--- config.mk ---
export PLATFORM = asap7
export DESIGN_NAME = spi_cfg_loader_flat
export DESIGN_NICKNAME = d
export VERILOG_FILES = /design/src/rtl/spi_cfg_loader_if.sv /design/src/rtl/spi_cfg_loader.sv /design/src/flat_wrapper.sv
export SDC_FILE = /design/constraint.sdc
export NUM_CORES = 1
export LEC_CHECK = 0
export BUFFER_PORTS_ARGS = -buffer_cell BUFx4_ASAP7_75t_R
export CORE_UTILIZATION = 30
export CORNER = BC
export DETAILED_ROUTE_END_ITERATION = 8
export GPL_TIMING_DRIVEN = 0
export PLACE_DENSITY = 0.55
export SYNTH_ARGS = -nofsm -noshare
export SYNTH_HDL_FRONTEND = slang
export SYNTH_SLANG_ARGS = --single-unit
export TNS_END_PERCENT = 10
--- constraint.sdc ---
# times in ps, capacitances in fF
create_clock -name clk -period 520 [get_ports clk]
set_clock_uncertainty 20 [all_clocks]
set_input_delay 104 -clock clk [delete_from_list [all_inputs] [get_ports clk]]
set_output_delay 104 -clock clk [all_outputs]
set_load 2 [all_outputs]
--- src/rtl/spi_cfg_loader_if.sv ---
// SPI pin bundle for the configuration loader.
// The master drives clock, select and data; the slave returns readback.
interface spi_cfg_loader_if;
  logic spi_clk;
  logic spi_csn;
  logic spi_mosi;
  logic spi_miso;

  modport master (
    output spi_clk,
    output spi_csn,
    output spi_mosi,
    input  spi_miso
  );

  modport slave (
    input  spi_clk,
    input  spi_csn,
    input  spi_mosi,
    output spi_miso
  );
endinterface

--- src/rtl/spi_cfg_loader.sv ---
// SPI configuration loader: oversampled SPI slave that commits a DW-bit
// frame atomically to the FM transmitter config and reads the old one back.
module spi_cfg_loader #(
  parameter int          N             = 18,
  parameter int          L             = 12,
  parameter int          D             = 5,
  parameter int unsigned ACC_INC_DEF   = 52428,
  parameter int unsigned DF_INC_DEF    = 393,
  parameter logic [D-1:0] DAC_ENA_DEF  = '1,
  parameter int unsigned DITH_FACT_DEF = 2
) (
  input  logic                clk,
  input  logic                rst,
  spi_cfg_loader_if.slave     spi,
  input  logic                usb_i2sn_pin,
  input  logic                audio_chan_sel_pin,
  input  logic                i2s_ws_align_pin,
  input  logic                dith_disable_pin,
  output logic [N-1:0]        acc_inc,
  output logic [L-1:0]        df_inc,
  output logic [D-1:0]        dac_ena,
  output logic [2:0]          dith_fact,
  output logic                usb_i2sn,
  output logic                audio_chan_sel,
  output logic                i2s_ws_align,
  output logic                cfg_update,
  output logic                frame_err
);

  localparam int DW     = N + L + D + 7;
  localparam int CW     = $clog2(DW + 2);
  localparam int P_DF   = N;
  localparam int P_DAC  = N + L;
  localparam int P_DITH = N + L + D;
  localparam int P_USB  = P_DITH + 3;
  localparam int P_AUD  = P_USB + 1;
  localparam int P_WS   = P_USB + 2;
  localparam int P_OVR  = DW - 1;

  localparam logic [CW-1:0] CNT_FULL = CW'(DW);
  localparam logic [CW-1:0] CNT_SAT  = CW'(DW + 1);

  localparam logic [DW-1:0] ACTIVE_DEF = {
    1'b0, 3'b000, 3'(DITH_FACT_DEF), DAC_ENA_DEF,
    L'(DF_INC_DEF), N'(ACC_INC_DEF)
  };

  typedef enum logic [1:0] {
    IDLE   = 2'd0,
    SHIFT  = 2'd1,
    COMMIT = 2'd2
  } state_t;

  state_t          r_state;
  logic [DW-1:0]   r_active;
  logic [DW-1:0]   r_shift;
  logic [CW-1:0]   r_cnt;
  logic            r_miso;
  logic            r_cfg_update;
  logic            r_frame_err;

  logic r_clk_s1, r_clk_s2, r_clk_d;
  logic r_csn_s1, r_csn_s2, r_csn_d;
  logic r_mosi_s1, r_mosi_s2, r_mosi_d;
  logic [1:0] r_flush;
  logic r_armed;

  logic w_clk_rise;
  logic w_clk_fall;
  logic w_csn_rise;
  logic w_csn_fall;
  logic w_ovr;

  // Two-flop synchronisers plus one edge-detect stage per SPI pin
  always_ff @(posedge clk or posedge rst) begin
    if (rst) begin
      r_clk_s1  <= 1'b0;
      r_clk_s2  <= 1'b0;
      r_clk_d   <= 1'b0;
      r_csn_s1  <= 1'b1;
      r_csn_s2  <= 1'b1;
      r_csn_d   <= 1'b1;
      r_mosi_s1 <= 1'b0;
      r_mosi_s2 <= 1'b0;
      r_mosi_d  <= 1'b0;
    end else begin
      r_clk_s1  <= spi.spi_clk;
      r_clk_s2  <= r_clk_s1;
      r_clk_d   <= r_clk_s2;
      r_csn_s1  <= spi.spi_csn;
      r_csn_s2  <= r_csn_s1;
      r_csn_d   <= r_csn_s2;
      r_mosi_s1 <= spi.spi_mosi;
      r_mosi_s2 <= r_mosi_s1;
      r_mosi_d  <= r_mosi_s2;
    end
  end

  // Arm frame start only once csn is seen high after the synchroniser
  // has flushed its reset value, so a low csn at reset release is ignored
  always_ff @(posedge clk or posedge rst) begin
    if (rst) begin
      r_flush <= 2'b00;
      r_armed <= 1'b0;
    end else begin
      r_flush <= {r_flush[0], 1'b1};
      if (r_flush[1] && r_csn_s2)
        r_armed <= 1'b1;
    end
  end

  assign w_clk_rise = r_clk_s2 & ~r_clk_d;
  assign w_clk_fall = ~r_clk_s2 & r_clk_d;
  assign w_csn_rise = r_csn_s2 & ~r_csn_d;
  assign w_csn_fall = ~r_csn_s2 & r_csn_d & r_armed;

  // Frame FSM: shift in, shift out readback, commit on exact bit count
  always_ff @(posedge clk or posedge rst) begin
    if (rst) begin
      r_state      <= IDLE;
      r_active     <= ACTIVE_DEF;
      r_shift      <= '0;
      r_cnt        <= '0;
      r_miso       <= 1'b0;
      r_cfg_update <= 1'b0;
      r_frame_err  <= 1'b0;
    end else begin
      r_cfg_update <= 1'b0;
      unique case (r_state)
        IDLE: begin
          if (w_csn_fall) begin
            r_shift <= r_active;
            r_miso  <= r_active[DW-1];
            r_cnt   <= '0;
            r_state <= SHIFT;
          end
        end
        SHIFT: begin
          if (w_clk_rise) begin
            r_shift <= {r_shift[DW-2:0], r_mosi_d};
            if (r_cnt != CNT_SAT)
              r_cnt <= r_cnt + 1'b1;
          end
          if (w_clk_fall)
            r_miso <= r_shift[DW-1];
          if (w_csn_rise)
            r_state <= COMMIT;
        end
        COMMIT: begin
          if (r_cnt == CNT_FULL) begin
            r_active     <= r_shift;
            r_cfg_update <= 1'b1;
            r_frame_err  <= 1'b0;
          end else begin
            r_frame_err  <= 1'b1;
          end
          r_state <= IDLE;
        end
        default: r_state <= IDLE;
      endcase
    end
  end

  assign w_ovr = r_active[P_OVR];

  // Config outputs: SPI override selects register fields over pin straps
  always_comb begin
    acc_inc        = r_active[N-1:0];
    df_inc         = r_active[P_DAC-1:P_DF];
    dac_ena        = r_active[P_DITH-1:P_DAC];
    usb_i2sn       = usb_i2sn_pin;
    audio_chan_sel = audio_chan_sel_pin;
    i2s_ws_align   = i2s_ws_align_pin;
    dith_fact      = dith_disable_pin ? 3'd0 : r_active[P_USB-1:P_DITH];
    if (w_ovr) begin
      usb_i2sn       = r_active[P_USB];
      audio_chan_sel = r_active[P_AUD];
      i2s_ws_align   = r_active[P_WS];
      dith_fact      = r_active[P_USB-1:P_DITH];
    end
  end

  assign spi.spi_miso = r_miso;
  assign cfg_update   = r_cfg_update;
  assign frame_err    = r_frame_err;

endmodule

--- src/flat_wrapper.sv ---
// flat-port wrapper written by rule: the top's interface ports become plain ports
module spi_cfg_loader_flat 
#(
  parameter int          N             = 18,
  parameter int          L             = 12,
  parameter int          D             = 5,
  parameter int unsigned ACC_INC_DEF   = 52428,
  parameter int unsigned DF_INC_DEF    = 393,
  parameter logic [D-1:0] DAC_ENA_DEF  = '1,
  parameter int unsigned DITH_FACT_DEF = 2
)
  (clk, rst, usb_i2sn_pin, audio_chan_sel_pin, i2s_ws_align_pin, dith_disable_pin, acc_inc, df_inc, dac_ena, dith_fact, usb_i2sn, audio_chan_sel, i2s_ws_align, cfg_update, frame_err, spi_spi_clk, spi_spi_csn, spi_spi_mosi, spi_spi_miso);
  spi_cfg_loader_if spi_i ();
  input  logic clk;
  input  logic rst;
  input  logic usb_i2sn_pin;
  input  logic audio_chan_sel_pin;
  input  logic i2s_ws_align_pin;
  input  logic dith_disable_pin;
  output logic [N-1:0] acc_inc;
  output logic [L-1:0] df_inc;
  output logic [D-1:0] dac_ena;
  output logic [2:0] dith_fact;
  output logic usb_i2sn;
  output logic audio_chan_sel;
  output logic i2s_ws_align;
  output logic cfg_update;
  output logic frame_err;
  input wire logic [$bits(spi_i.spi_clk)-1:0] spi_spi_clk;
  input wire logic [$bits(spi_i.spi_csn)-1:0] spi_spi_csn;
  input wire logic [$bits(spi_i.spi_mosi)-1:0] spi_spi_mosi;
  output wire logic [$bits(spi_i.spi_miso)-1:0] spi_spi_miso;
  assign spi_i.spi_clk = spi_spi_clk;
  assign spi_i.spi_csn = spi_spi_csn;
  assign spi_i.spi_mosi = spi_spi_mosi;
  assign spi_spi_miso = spi_i.spi_miso;
  spi_cfg_loader #(.N(N), .L(L), .D(D), .ACC_INC_DEF(ACC_INC_DEF), .DF_INC_DEF(DF_INC_DEF), .DAC_ENA_DEF(DAC_ENA_DEF), .DITH_FACT_DEF(DITH_FACT_DEF)) u_core (.clk(clk), .rst(rst), .spi(spi_i), .usb_i2sn_pin(usb_i2sn_pin), .audio_chan_sel_pin(audio_chan_sel_pin), .i2s_ws_align_pin(i2s_ws_align_pin), .dith_disable_pin(dith_disable_pin), .acc_inc(acc_inc), .df_inc(df_inc), .dac_ena(dac_ena), .dith_fact(dith_fact), .usb_i2sn(usb_i2sn), .audio_chan_sel(audio_chan_sel), .i2s_ws_align(i2s_ws_align), .cfg_update(cfg_update), .frame_err(frame_err));
endmodule
==> results of run 1 <==
worst max-delay path by stage:
stage / start / endpoint / slack, ps / depth (start not counted)
after floorplan: rst / u_core.r_active[10] / 94 / 1
after global placement: rst / u_core.r_active[3] / -9 / 2
after detailed placement: dith_disable_pin / dith_fact[2] / 230 / 4
after CTS: u_core.r_active[41] / dith_fact[1] / 217 / 4
after global routing: u_core.r_active[41] / dith_fact[1] / 211 / 4
final: u_core.r_active[41] / dith_fact[1] / 220 / 4
cell families after synthesis:
logic type	synth area share
and+or+nand+nor	0.183
AOI/OAI and AO/OA	0.195
buffers and inverters	0.116
DFF	0.506
other	0.000546
through the flow:
stage | instance area (sq um) | setup WS, ps | setup TNS (ps)
floorplan | 84.8 | 93.7 | 0
global placement | 93.6 | -9.24 | -63.8
detailed placement | 94.3 | 230 | 0
CTS | 96.7 | 217 | 0
global route | 96.7 | 211 | 0
finish | 96.7 | 220 | 0
sequential cells by signal, indices dropped and copies added (netlist names):
| signal | count |
|---|---|
| u_core.r_clk_d | 1 |
| u_core.r_cnt | 6 |
| u_core.frame_err | 1 |
| u_core.r_clk_s1 | 1 |
| u_core.r_csn_d | 1 |
| u_core.r_mosi_d | 1 |
| u_core.r_mosi_s2 | 1 |
| u_core.r_csn_s2 | 1 |
| u_core.r_csn_s1 | 1 |
| u_core.r_state | 2 |
| u_core.r_shift | 42 |
| u_core.r_active | 42 |
| u_core.r_clk_s2 | 1 |
| u_core.r_flush | 2 |
| u_core.spi.spi_miso | 1 |
| u_core.cfg_update | 1 |
| u_core.r_armed | 1 |
| u_core.r_mosi_s1 | 1 |
layout make-up:
cell class	count	area (sq um)
inverter	57	2.60
fill	1344	168
timing repair buffer	54	5.95
buffer	78	6.71
multi-input combinational	307	30.3
clock buffer	11	1.22
tie	108	4.72
clock inverter	5	1.12
tap	120	3.50
sequential	107	40.6
cell usage after synthesis (3+ instances only):
library cell	n	area share
AND4x1	4	0.0051
AOI21x1	42	0.061
NOR2x1	9	0.0098
DFFASRHQNx1	107	0.51
INVx1	54	0.029
AND3x1	85	0.093
NAND2x1	3	0.0033
AO21x1	50	0.055
AND2x2	5	0.0055
OR3x1	45	0.049
BUFx3	5	0.0055
OR4x1	3	0.0038
BUFx12f	5	0.016
OAI21x1	45	0.065
BUFx2	68	0.062
AO32x1	3	0.0044
layer usage:
metal | vias to the layer above | global-route usage
M1 | 2068 | -
M2 | 3233 | 0.151
M3 | 218 | 0.112
M4 | 36 | 0.0117
M5 | 0 | 0.0160
M6 | 0 | 0
M7 | - | 0
worst reg2reg max path: cells and delay by family (launching register included):
family / cells / stage delay, ps
flip-flops: 1 / 61
AO/OA/AOI/OAI: 1 / 15
buffers and inverters: 3 / 45
AND/OR/NAND/NOR: 2 / 69
power by group:
group	internal [mW]	total [mW]	leakage, nW	switching, mW
logic	0.154	0.312	33.9	0.159
clock network	0.0652	0.178	1.35	0.113
registers	0.322	0.386	11.3	0.0644
total	0.541	0.877	46.6	0.336
==> metrics.md, run 1 <==
| Metric | Value |
|---|---|
| Register area share after synthesis | 0.506 |
| Hold endpoint | u_core.r_mosi_s2 |
| H-tree depth | 3 |
| Hold Vio Cnt, Final | 0 |
| Synth Warn # | 1 |
| Wire length on M2 | approximately 710 microns |
| Post-DRT Antenna Nets | 0 |
| Pwr dens | roughly 9100 nW/um^2 |
| Post-CTS setup buffers | 0 |
| M3 Wirelength | ~800 microns |
| Die height | between 15 and 20 microns |
| Layout Utilization | 0.366 |
| Ratio of final minimum period to clock period | 0.577 |
| Crit-path cells | BUFx2, AND2x2, NOR2x1, BUFx4 |
| Total track usage | 0.0591 |
| Area delta synth->final | 20.6% |
| Period minus WS final | 300 ps |
| Vias in the first global route | 4,929 |
| Total wire length | approximately 1600 microns |
| Placeable Area | roughly 260 sq um |
| Remaining Overflow, GRT | 0 |
| Rel. slew slack | 0.758 |
| CTS Buf Count | 9 |
| DR vias | around 5,600 |
| Antenna cells | 0 |
| Status | finished clean |
| First-pass iteration count of the detailed router | 3 |
| Worst EP arrival | about 180 ps |
| R2R setup slack | between 200 and 300 ps |
| Hold path depth | 1 |
| Peak supply drop | a little over 0.002 V |
| Setup violators final | 0 |
| Worst-path clk slew | 23 ps |
| Routed len/inst | approximately 1.9 microns |
| Worst Hold Class | reg2reg |
| Ys async rst share | 1.00 |
| I/O pin total | 53 |
| Final nets | around 730 |
| Post-synthesis instance total | 550 |
| CP max stage cell | DFFASRHQNx1 |
| CP Launch Type | register |
| Hold WS | around 11 ps |
| Cells on worst reg2reg path | 6 |
| Tightest Pin Transition | 77.4 ps |
| Static Leak | ~47 nW |
| Critical register-to-register path endpoint | u_core.r_shift[13] |
| Largest net degree at the start of global routing | 49 |
| Vias/cell | 6.56 |
| Avg Cell Area, Syn | 0.146 sq um |
| Dpl cells | roughly 830 |
| CTS root buf | BUFx4 |
| CP required | just under 400 ps |
| I/O Buffers | 52 |
| Max Cap Violations | 0 |
| Routability congestion estimate | 0.542 |
| WP buf/inv | 2 |
| Delay-heaviest family, CP | buffers and inverters |
| DR DRC count | 0 |
| Mapped Area | 80.2 sq um |
| Critical path peak fanout | 10 |
| Post-CTS Resized | 0 |
| Max Root-Sink Buffers | 2 |
| Finished Layout Cells | 847 |
| Hold Startpoint | u_core.r_mosi_s1 |
| Type of the worst setup path | reg2out |
| Launching point of the worst reg2reg path | u_core.r_state[1] |
| Starting Density | 0.303 |
| CP max stage delay | between 40 and 50 ps |
| Count of cell types in the netlist | 29 |
| RSZ-0062 raised after global routing | no |
| #FFs+latches synth | between 100 and 150 |
| Die area | 337 sq um |
| Primary FF master, synth | DFFASRHQNx1 |
| First-pass GRT wire length | roughly 2600 microns |
| Site Rows | 60 |
| M4 wire length | around 90 microns |
| Pins Over Slew Limit | 0 |
| DP HPWL | about 1100 microns |
| Commonest cells after routing, fill and taps aside | TIEHIx1, DFFASRHQNx1, AND3x1 |
| Fraction of layout instances using a drive strength above 1 | 0.221 |
| Max Freq | 3330 MHz |
| TritonCTS clock tree | done |
| Tot Pwr | ~0.88 mW |
| Most common cell after layout, fill and taps aside | TIEHIx1 |
| Max Used Layer | M5 |
| Clock Latency Late Sink | between 50 and 60 ps |
| Worst Setup End Kind | output pin |
| Die Span X | between 15 and 20 microns |
| Clock net sink count | around 110 |
| CTS hold repair buffers | 0 |
| Initial DRC count | 94 |
Power figures use the tool's default switching activity.
==> inputs of run 2 (changes only) <==
Clock period 520 ps to 310 ps, I/O delays scaled along.
==> run 2 against run 1 <==
Net effect:
- global-route usage is essentially flat
- core utilization shrank 0.066 points
- clock-buffer cell count shrank 2
- power grew 67%
- via count grew 0.49%
- first-iteration DRC count grew 32%
- worst setup slack lost 170 ps
- register-to-register slack lost 210 ps
- critical path depth is the same
- sequential power grew 68%
- non-clock buffer count grew 5
- clock power grew 62%
- largest cell class unchanged
- highest routed layer unchanged
==> metrics.md, run 2 (synthesis results as in run 1) <==
| Metric | Value |
|---|---|
| Status | finished clean |
| First-pass GRT wire length | between 2000 and 3000 microns |
| I/O Buffers | 52 |
| Die height | 18.3 microns |
| CTS Buf Count | 9 |
| Max Root-Sink Buffers | 2 |
| Die Span X | approximately 18 microns |
| DP HPWL | 1080 microns |
| Total track usage | 0.0592 |
| Hold Vio Cnt, Final | 0 |
| Peak supply drop | ~0.0040 V |
| Total wire length | about 1600 microns |
| CP required | 228 ps |
| Pins Over Slew Limit | 0 |
| Clock net sink count | ~110 |
| Final-layout fill cell count | approximately 1,300 |
| Antenna cells | 0 |
| Post-CTS setup buffers | 0 |
| Rel. slew slack | 0.608 |
| Regs by FF count | u_core.r_active x42, u_core.r_shift x42, u_core.r_cnt x6 |
| Post-route setup TNS | 0 ps |
| Final nets | between 700 and 800 |
| Clock Latency Late Sink | between 50 and 60 ps |
| I/O pin total | 53 |
| Hold path depth | 1 |
| Placeable Area | ~260 sq um |
| Type of the worst setup path | reg2out |
| Vias/cell | 6.55 |
| Commonest cells after routing, fill and taps aside | TIEHIx1, DFFASRHQNx1, AND3x1 |
| Remaining Overflow, GRT | 0 |
| Critical path peak fanout | 10 |
| GR M4 Demand/Resource | 0.0184 |
| DR vias | 5,582 |
| CTS root buf | BUFx4 |
| TritonCTS clock tree | done |
| Setup violators final | 0 |
| Die area | 337 sq um |
| Area delta synth->final | 20.4% |
| Most common cell after layout, fill and taps aside | TIEHIx1 |
| Routability congestion estimate | between 0.5 and 0.6 |
| Initial DRC count | 124 |
| Worst EP arrival | approximately 180 ps |
| Gr busiest metal | M2 |
| Site Rows | 60 |
| CP Launch Type | register |
| Largest net degree at the start of global routing | between 50 and 60 |
| Hold WS | roughly 11 ps |
| Ratio of final minimum period to clock period | 0.843 |
| Tightest Pin Transition | 126 ps |
| H-tree depth | 3 |
| Hold Startpoint | u_core.r_flush[0] |
| Worst Setup End Kind | output pin |
| Static Leak | between 40 and 50 nW |
| RSZ-0062 raised after global routing | no |
| DR DRC count | 0 |
| First-pass iteration count of the detailed router | 4 |
| M2 usage | 0.145 |
| Starting Density | 0.303 |
| Worst-path clk slew | between 20 and 30 ps |
| Post-CTS Resized | 0 |
| Pwr dens | between 15,000 and 20,000 nW/um^2 |
| M3 usage | 0.116 |
| Launching point of the worst reg2reg path | u_core.r_state[1] |
| Max Freq | around 3800 MHz |
| Cells on worst reg2reg path | 6 |
| Post-DRT Antenna Nets | 0 |
| Fraction of layout instances using a drive strength above 1 | 0.227 |
| Period minus WS final | 261 ps |
| Vias in the first global route | slightly below 5,000 |
| Max Cap Violations | 0 |
| Routed len/inst | between 1.5 and 2 microns |
| Worst Hold Class | reg2reg |
| CTS hold repair buffers | 3 |
| CP Launch Point | u_core.r_active[41] |
## run 2: cell types whose count changed in the layout (fill, tap and decap cells not counted)
| cell | previous run | this run |
|---|---|---|
| CKINVDCx6p67 | 0 | 2 |
| INVx5 | 0 | 1 |
| BUFx2 | 69 | 74 |
| BUFx16f | 2 | 1 |
| BUFx12 | 1 | 0 |
| INVx4 | 1 | 3 |
| CKINVDCx5p33 | 3 | 0 |
## run 2: metrics by stage
stage / cells / utilization / setup WS [ps] / cell area (sq um) / power, mW
2_1_floorplan: 657 / - / 74.4 / 84.9 / 1.11
3_3_place_gp: 829 / 0.355 / 4.32 / 93.7 / 1.18
3_5_place_dp: 830 / 0.356 / 92.8 / 94.0 / 1.18
4_1_cts: 849 / 0.364 / 48.2 / 96.3 / 1.47
5_1_grt: 852 / 0.365 / 40.0 / 96.5 / 1.51
6_report: 852 / 0.365 / 48.8 / 96.5 / 1.46
## run 2: metal layers
layer	routed length (microns)	vias up
M2	689	3228
M6	0	0
M1	-	2078
M5	25	0
M7	0	-
M3	801	237
M4	102	39
## run 2: area by class of cell
class	instances	area (sq um)	area share
well taps	120	3.50	0.0363
flip-flops and latches	107	40.6	0.420
clock buffers	9	0.919	0.00952
multi-input cells	307	30.3	0.314
clock inverters	7	1.14	0.0118
plain buffers	78	6.71	0.0695
tie cells	108	4.72	0.0490
repair buffers	59	6.07	0.0629
inverters	57	2.60	0.0269
## run 2: final timing paths
check | to | slack (ps)
setup / recovery | dith_fact[2] | 49
hold / removal | u_core.r_flush[1] | 11
setup reg to reg | u_core.r_shift[1] | 86
hold reg to reg | u_core.r_flush[1] | 11
max in group asynchronous | u_core.r_csn_s1 | 156
min in group asynchronous | u_core.r_active[24] | 17
## run 2: worst max-delay path, stage by stage, from the launching register on
cell	delay, ps
DFFASRHQNx1	41
BUFx2	28
AND2x2	27
NOR2x1	8
BUFx4	19
## run 2: report_power, final
group	internal (mW)	total, mW	switching (mW)
logic	0.258	0.524	0.266
registers	0.540	0.648	0.108
clock network	0.0893	0.289	0.199
==> inputs of run 3 (changes only) <==
Settings changed: PLACE_DENSITY 0.55 to 0.56.
Clock period 310 ps to 220 ps, I/O delays scaled along.
==> run 3 against run 2 <==
Net effect:
- the flow now finishes with violations (negative setup slack)
- power grew 45%
- combinational power grew 44%
- global-route usage is essentially flat
- die area is the same
- clock-buffer cell count grew 3
- critical endpoint is now dith_fact[1]
- non-clock buffer count grew 8
- sequential power grew 40%
- sequential share of layout area shrank 0.46 points
- highest routed layer unchanged
- critical path type unchanged
- via count grew 0.13%
- final cell count grew 0.94%
==> metrics.md, run 3 (synthesis results as in run 1) <==
| Metric | Value |
|---|---|
| Status | complete, but fails checks |
| Failing checks | negative setup slack |
| Most common cell after layout, fill and taps aside | TIEHIx1 |
| R2R setup slack | about 3.3 ps |
| Commonest cells after routing, fill and taps aside | TIEHIx1, DFFASRHQNx1, AND3x1 |
| Die area | between 300 and 400 sq um |
| Tightest Pin Transition | about 130 ps |
| Starting Density | 0.303 |
| Critical register-to-register path endpoint | u_core.r_active[32] |
| Ratio of final minimum period to clock period | 1.01 |
| Post-DRT Antenna Nets | 0 |
| CTS root buf | BUFx4 |
| DP HPWL | 1080 microns |
| Total track usage | 0.0591 |
| Static Leak | just under 50 nW |
| TritonCTS clock tree | done |
| Initial DRC count | between 100 and 150 |
| Antenna cells | 0 |
| Clock net sink count | around 110 |
| Tot Pwr | about 2.1 mW |
| Rel. slew slack | 0.600 |
| Regs by FF count | u_core.r_active x42, u_core.r_shift x42, u_core.r_cnt x6 |
| Routed len/inst | approximately 1.9 microns |
| Max Cap Violations | 0 |
| First-pass iteration count of the detailed router | 3 |
| Final-layout fill cell count | ~1,400 |
| Finished Layout Cells | 860 |
| Pwr dens | ~22,000 nW/um^2 |
| Largest net degree at the start of global routing | 58 |
| Type of the worst setup path | reg2out |
| First-pass GRT wire length | 2620 microns |
| Cells on worst reg2reg path | 6 |
| Layout Utilization | 0.369 |
| Vias in the first global route | around 5,100 |
| Total wire length | around 1600 microns |
| Critical path peak fanout | 8 |
| Routability congestion estimate | between 0.5 and 0.6 |
| Launching point of the worst reg2reg path | u_core.r_state[1] |
| CTS Buf Count | 9 |
| Worst Setup End Kind | output pin |
| I/O pin total | between 50 and 60 |
| Max Root-Sink Buffers | 2 |
| Peak supply drop | ~0.0048 V |
| Setup violators final | 5 |
| Post-route cell area | approximately 98 sq um |
| DR DRC count | 0 |
| Worst EP arrival | approximately 160 ps |
| Post-route setup slack | -2.94 ps |
| DR vias | roughly 5,600 |
| CP Launch Type | register |
| Site Rows | 60 |
| Placeable Area | between 200 and 300 sq um |
| Period minus WS final | 223 ps |
| Pins Over Slew Limit | 0 |
| CP required | 156 ps |
| Die Span X | around 18 microns |
| RSZ-0062 raised after global routing | yes |
| Hold Vio Cnt, Final | 0 |
| Max Freq | between 4000 and 5000 MHz |
| Die height | approximately 18 microns |
| Worst Hold Class | in2async |
| H-tree depth | 3 |
| Clock Latency Late Sink | between 50 and 60 ps |
| Placed Area | around 94 sq um |
| Remaining Overflow, GRT | 0 |
| Fraction of layout instances using a drive strength above 1 | 0.241 |
| Area delta synth->final | 21.7% |
| Vias/cell | between 6 and 7 |
| Worst-path clk slew | between 20 and 25 ps |
| I/O Buffers | 52 |
| Final nets | 744 |
| Dpl cells | 830 |
[run 3: cell count changes in the layout (fill, tap and decap cells not counted), moves of 2 or more]
cell | before | now
BUFx4f | 0 | 7
BUFx4 | 61 | 55
BUFx12 | 0 | 3
BUFx3 | 5 | 8
NOR2x1 | 9 | 6
NOR2x2 | 0 | 3
BUFx2 | 74 | 76
BUFx6f | 0 | 2
CKINVDCx6p67 | 2 | 0
[run 3: layout make-up]
cell class / instances / area (sq um) / share of cell area
Inverter: 57 / 2.60 / 0.0266
Clock inverter: 4 / 0.350 / 0.00359
Tie cell: 108 / 4.72 / 0.0484
Sequential cell: 107 / 40.6 / 0.416
Clock buffer: 12 / 1.62 / 0.0166
Timing Repair Buffer: 67 / 6.81 / 0.0698
Buffer: 78 / 6.87 / 0.0704
Multi-Input combinational cell: 307 / 30.5 / 0.313
Tap cell: 120 / 3.50 / 0.0359
[run 3: through the flow]
stage               TNS, ps  worst slack [ps]  hold slack, ps
floorplan                 0              2.44            10.8
global placement      -1308             -68.1            10.9
detailed placement        0              3.20            11.1
CTS                   -22.1             -4.66            2.16
global route          -66.0             -10.2            3.16
finish                -9.13             -2.94            2.28
[run 3: critical path, stage by stage (launching register included)]
cell	delay, ps
DFFASRHQNx1	45
BUFx6f	18
AND2x4	18
NOR2x1	9
BUFx4f	16
[run 3: worst max path at each step]
stage	from	endpoint	depth (start not counted)
floorplan	rst	u_core.r_active[10]	1
finish	u_core.r_active[41]	dith_fact[1]	4
detailed placement	u_core.r_state[1]	u_core.r_shift[34]	6
CTS	u_core.r_active[41]	dith_fact[1]	4
global placement	rst	u_core.r_active[3]	2
global route	u_core.r_active[41]	dith_fact[1]	4
[run 3: what timing repair did]
| item | in CTS | in global routing |
|---|---|---|
| pin swaps | 1 | 2 |
| setup buffers | 1 | 4 |
| hold buffers | 9 | 0 |
| setup endpoints to repair | 10 | 86 |
| resized for setup | 13 | 4 |
| endpoints found under the hold margin | 3 | 0 |
| cloned | 0 | 0 |
[run 3: power by group]
| part | total, mW | switching (mW) | internal, mW | leakage [nW] |
|---|---|---|---|---|
| Clock | 0.461 | 0.259 | 0.202 | 1.63 |
| Combinational | 0.757 | 0.383 | 0.374 | 35.2 |
| Sequential | 0.907 | 0.147 | 0.760 | 11.3 |
| Total | 2.12 | 0.788 | 1.34 | 48.2 |
[run 3: layer usage]
layer,routed length [microns],global-route usage,up-vias
M6,0,0,0
M7,0,0,-
M3,807,0.118,236
M5,35,0.0158,0
M4,95,0.0130,42
M1,-,-,2094
M2,684,0.142,3217
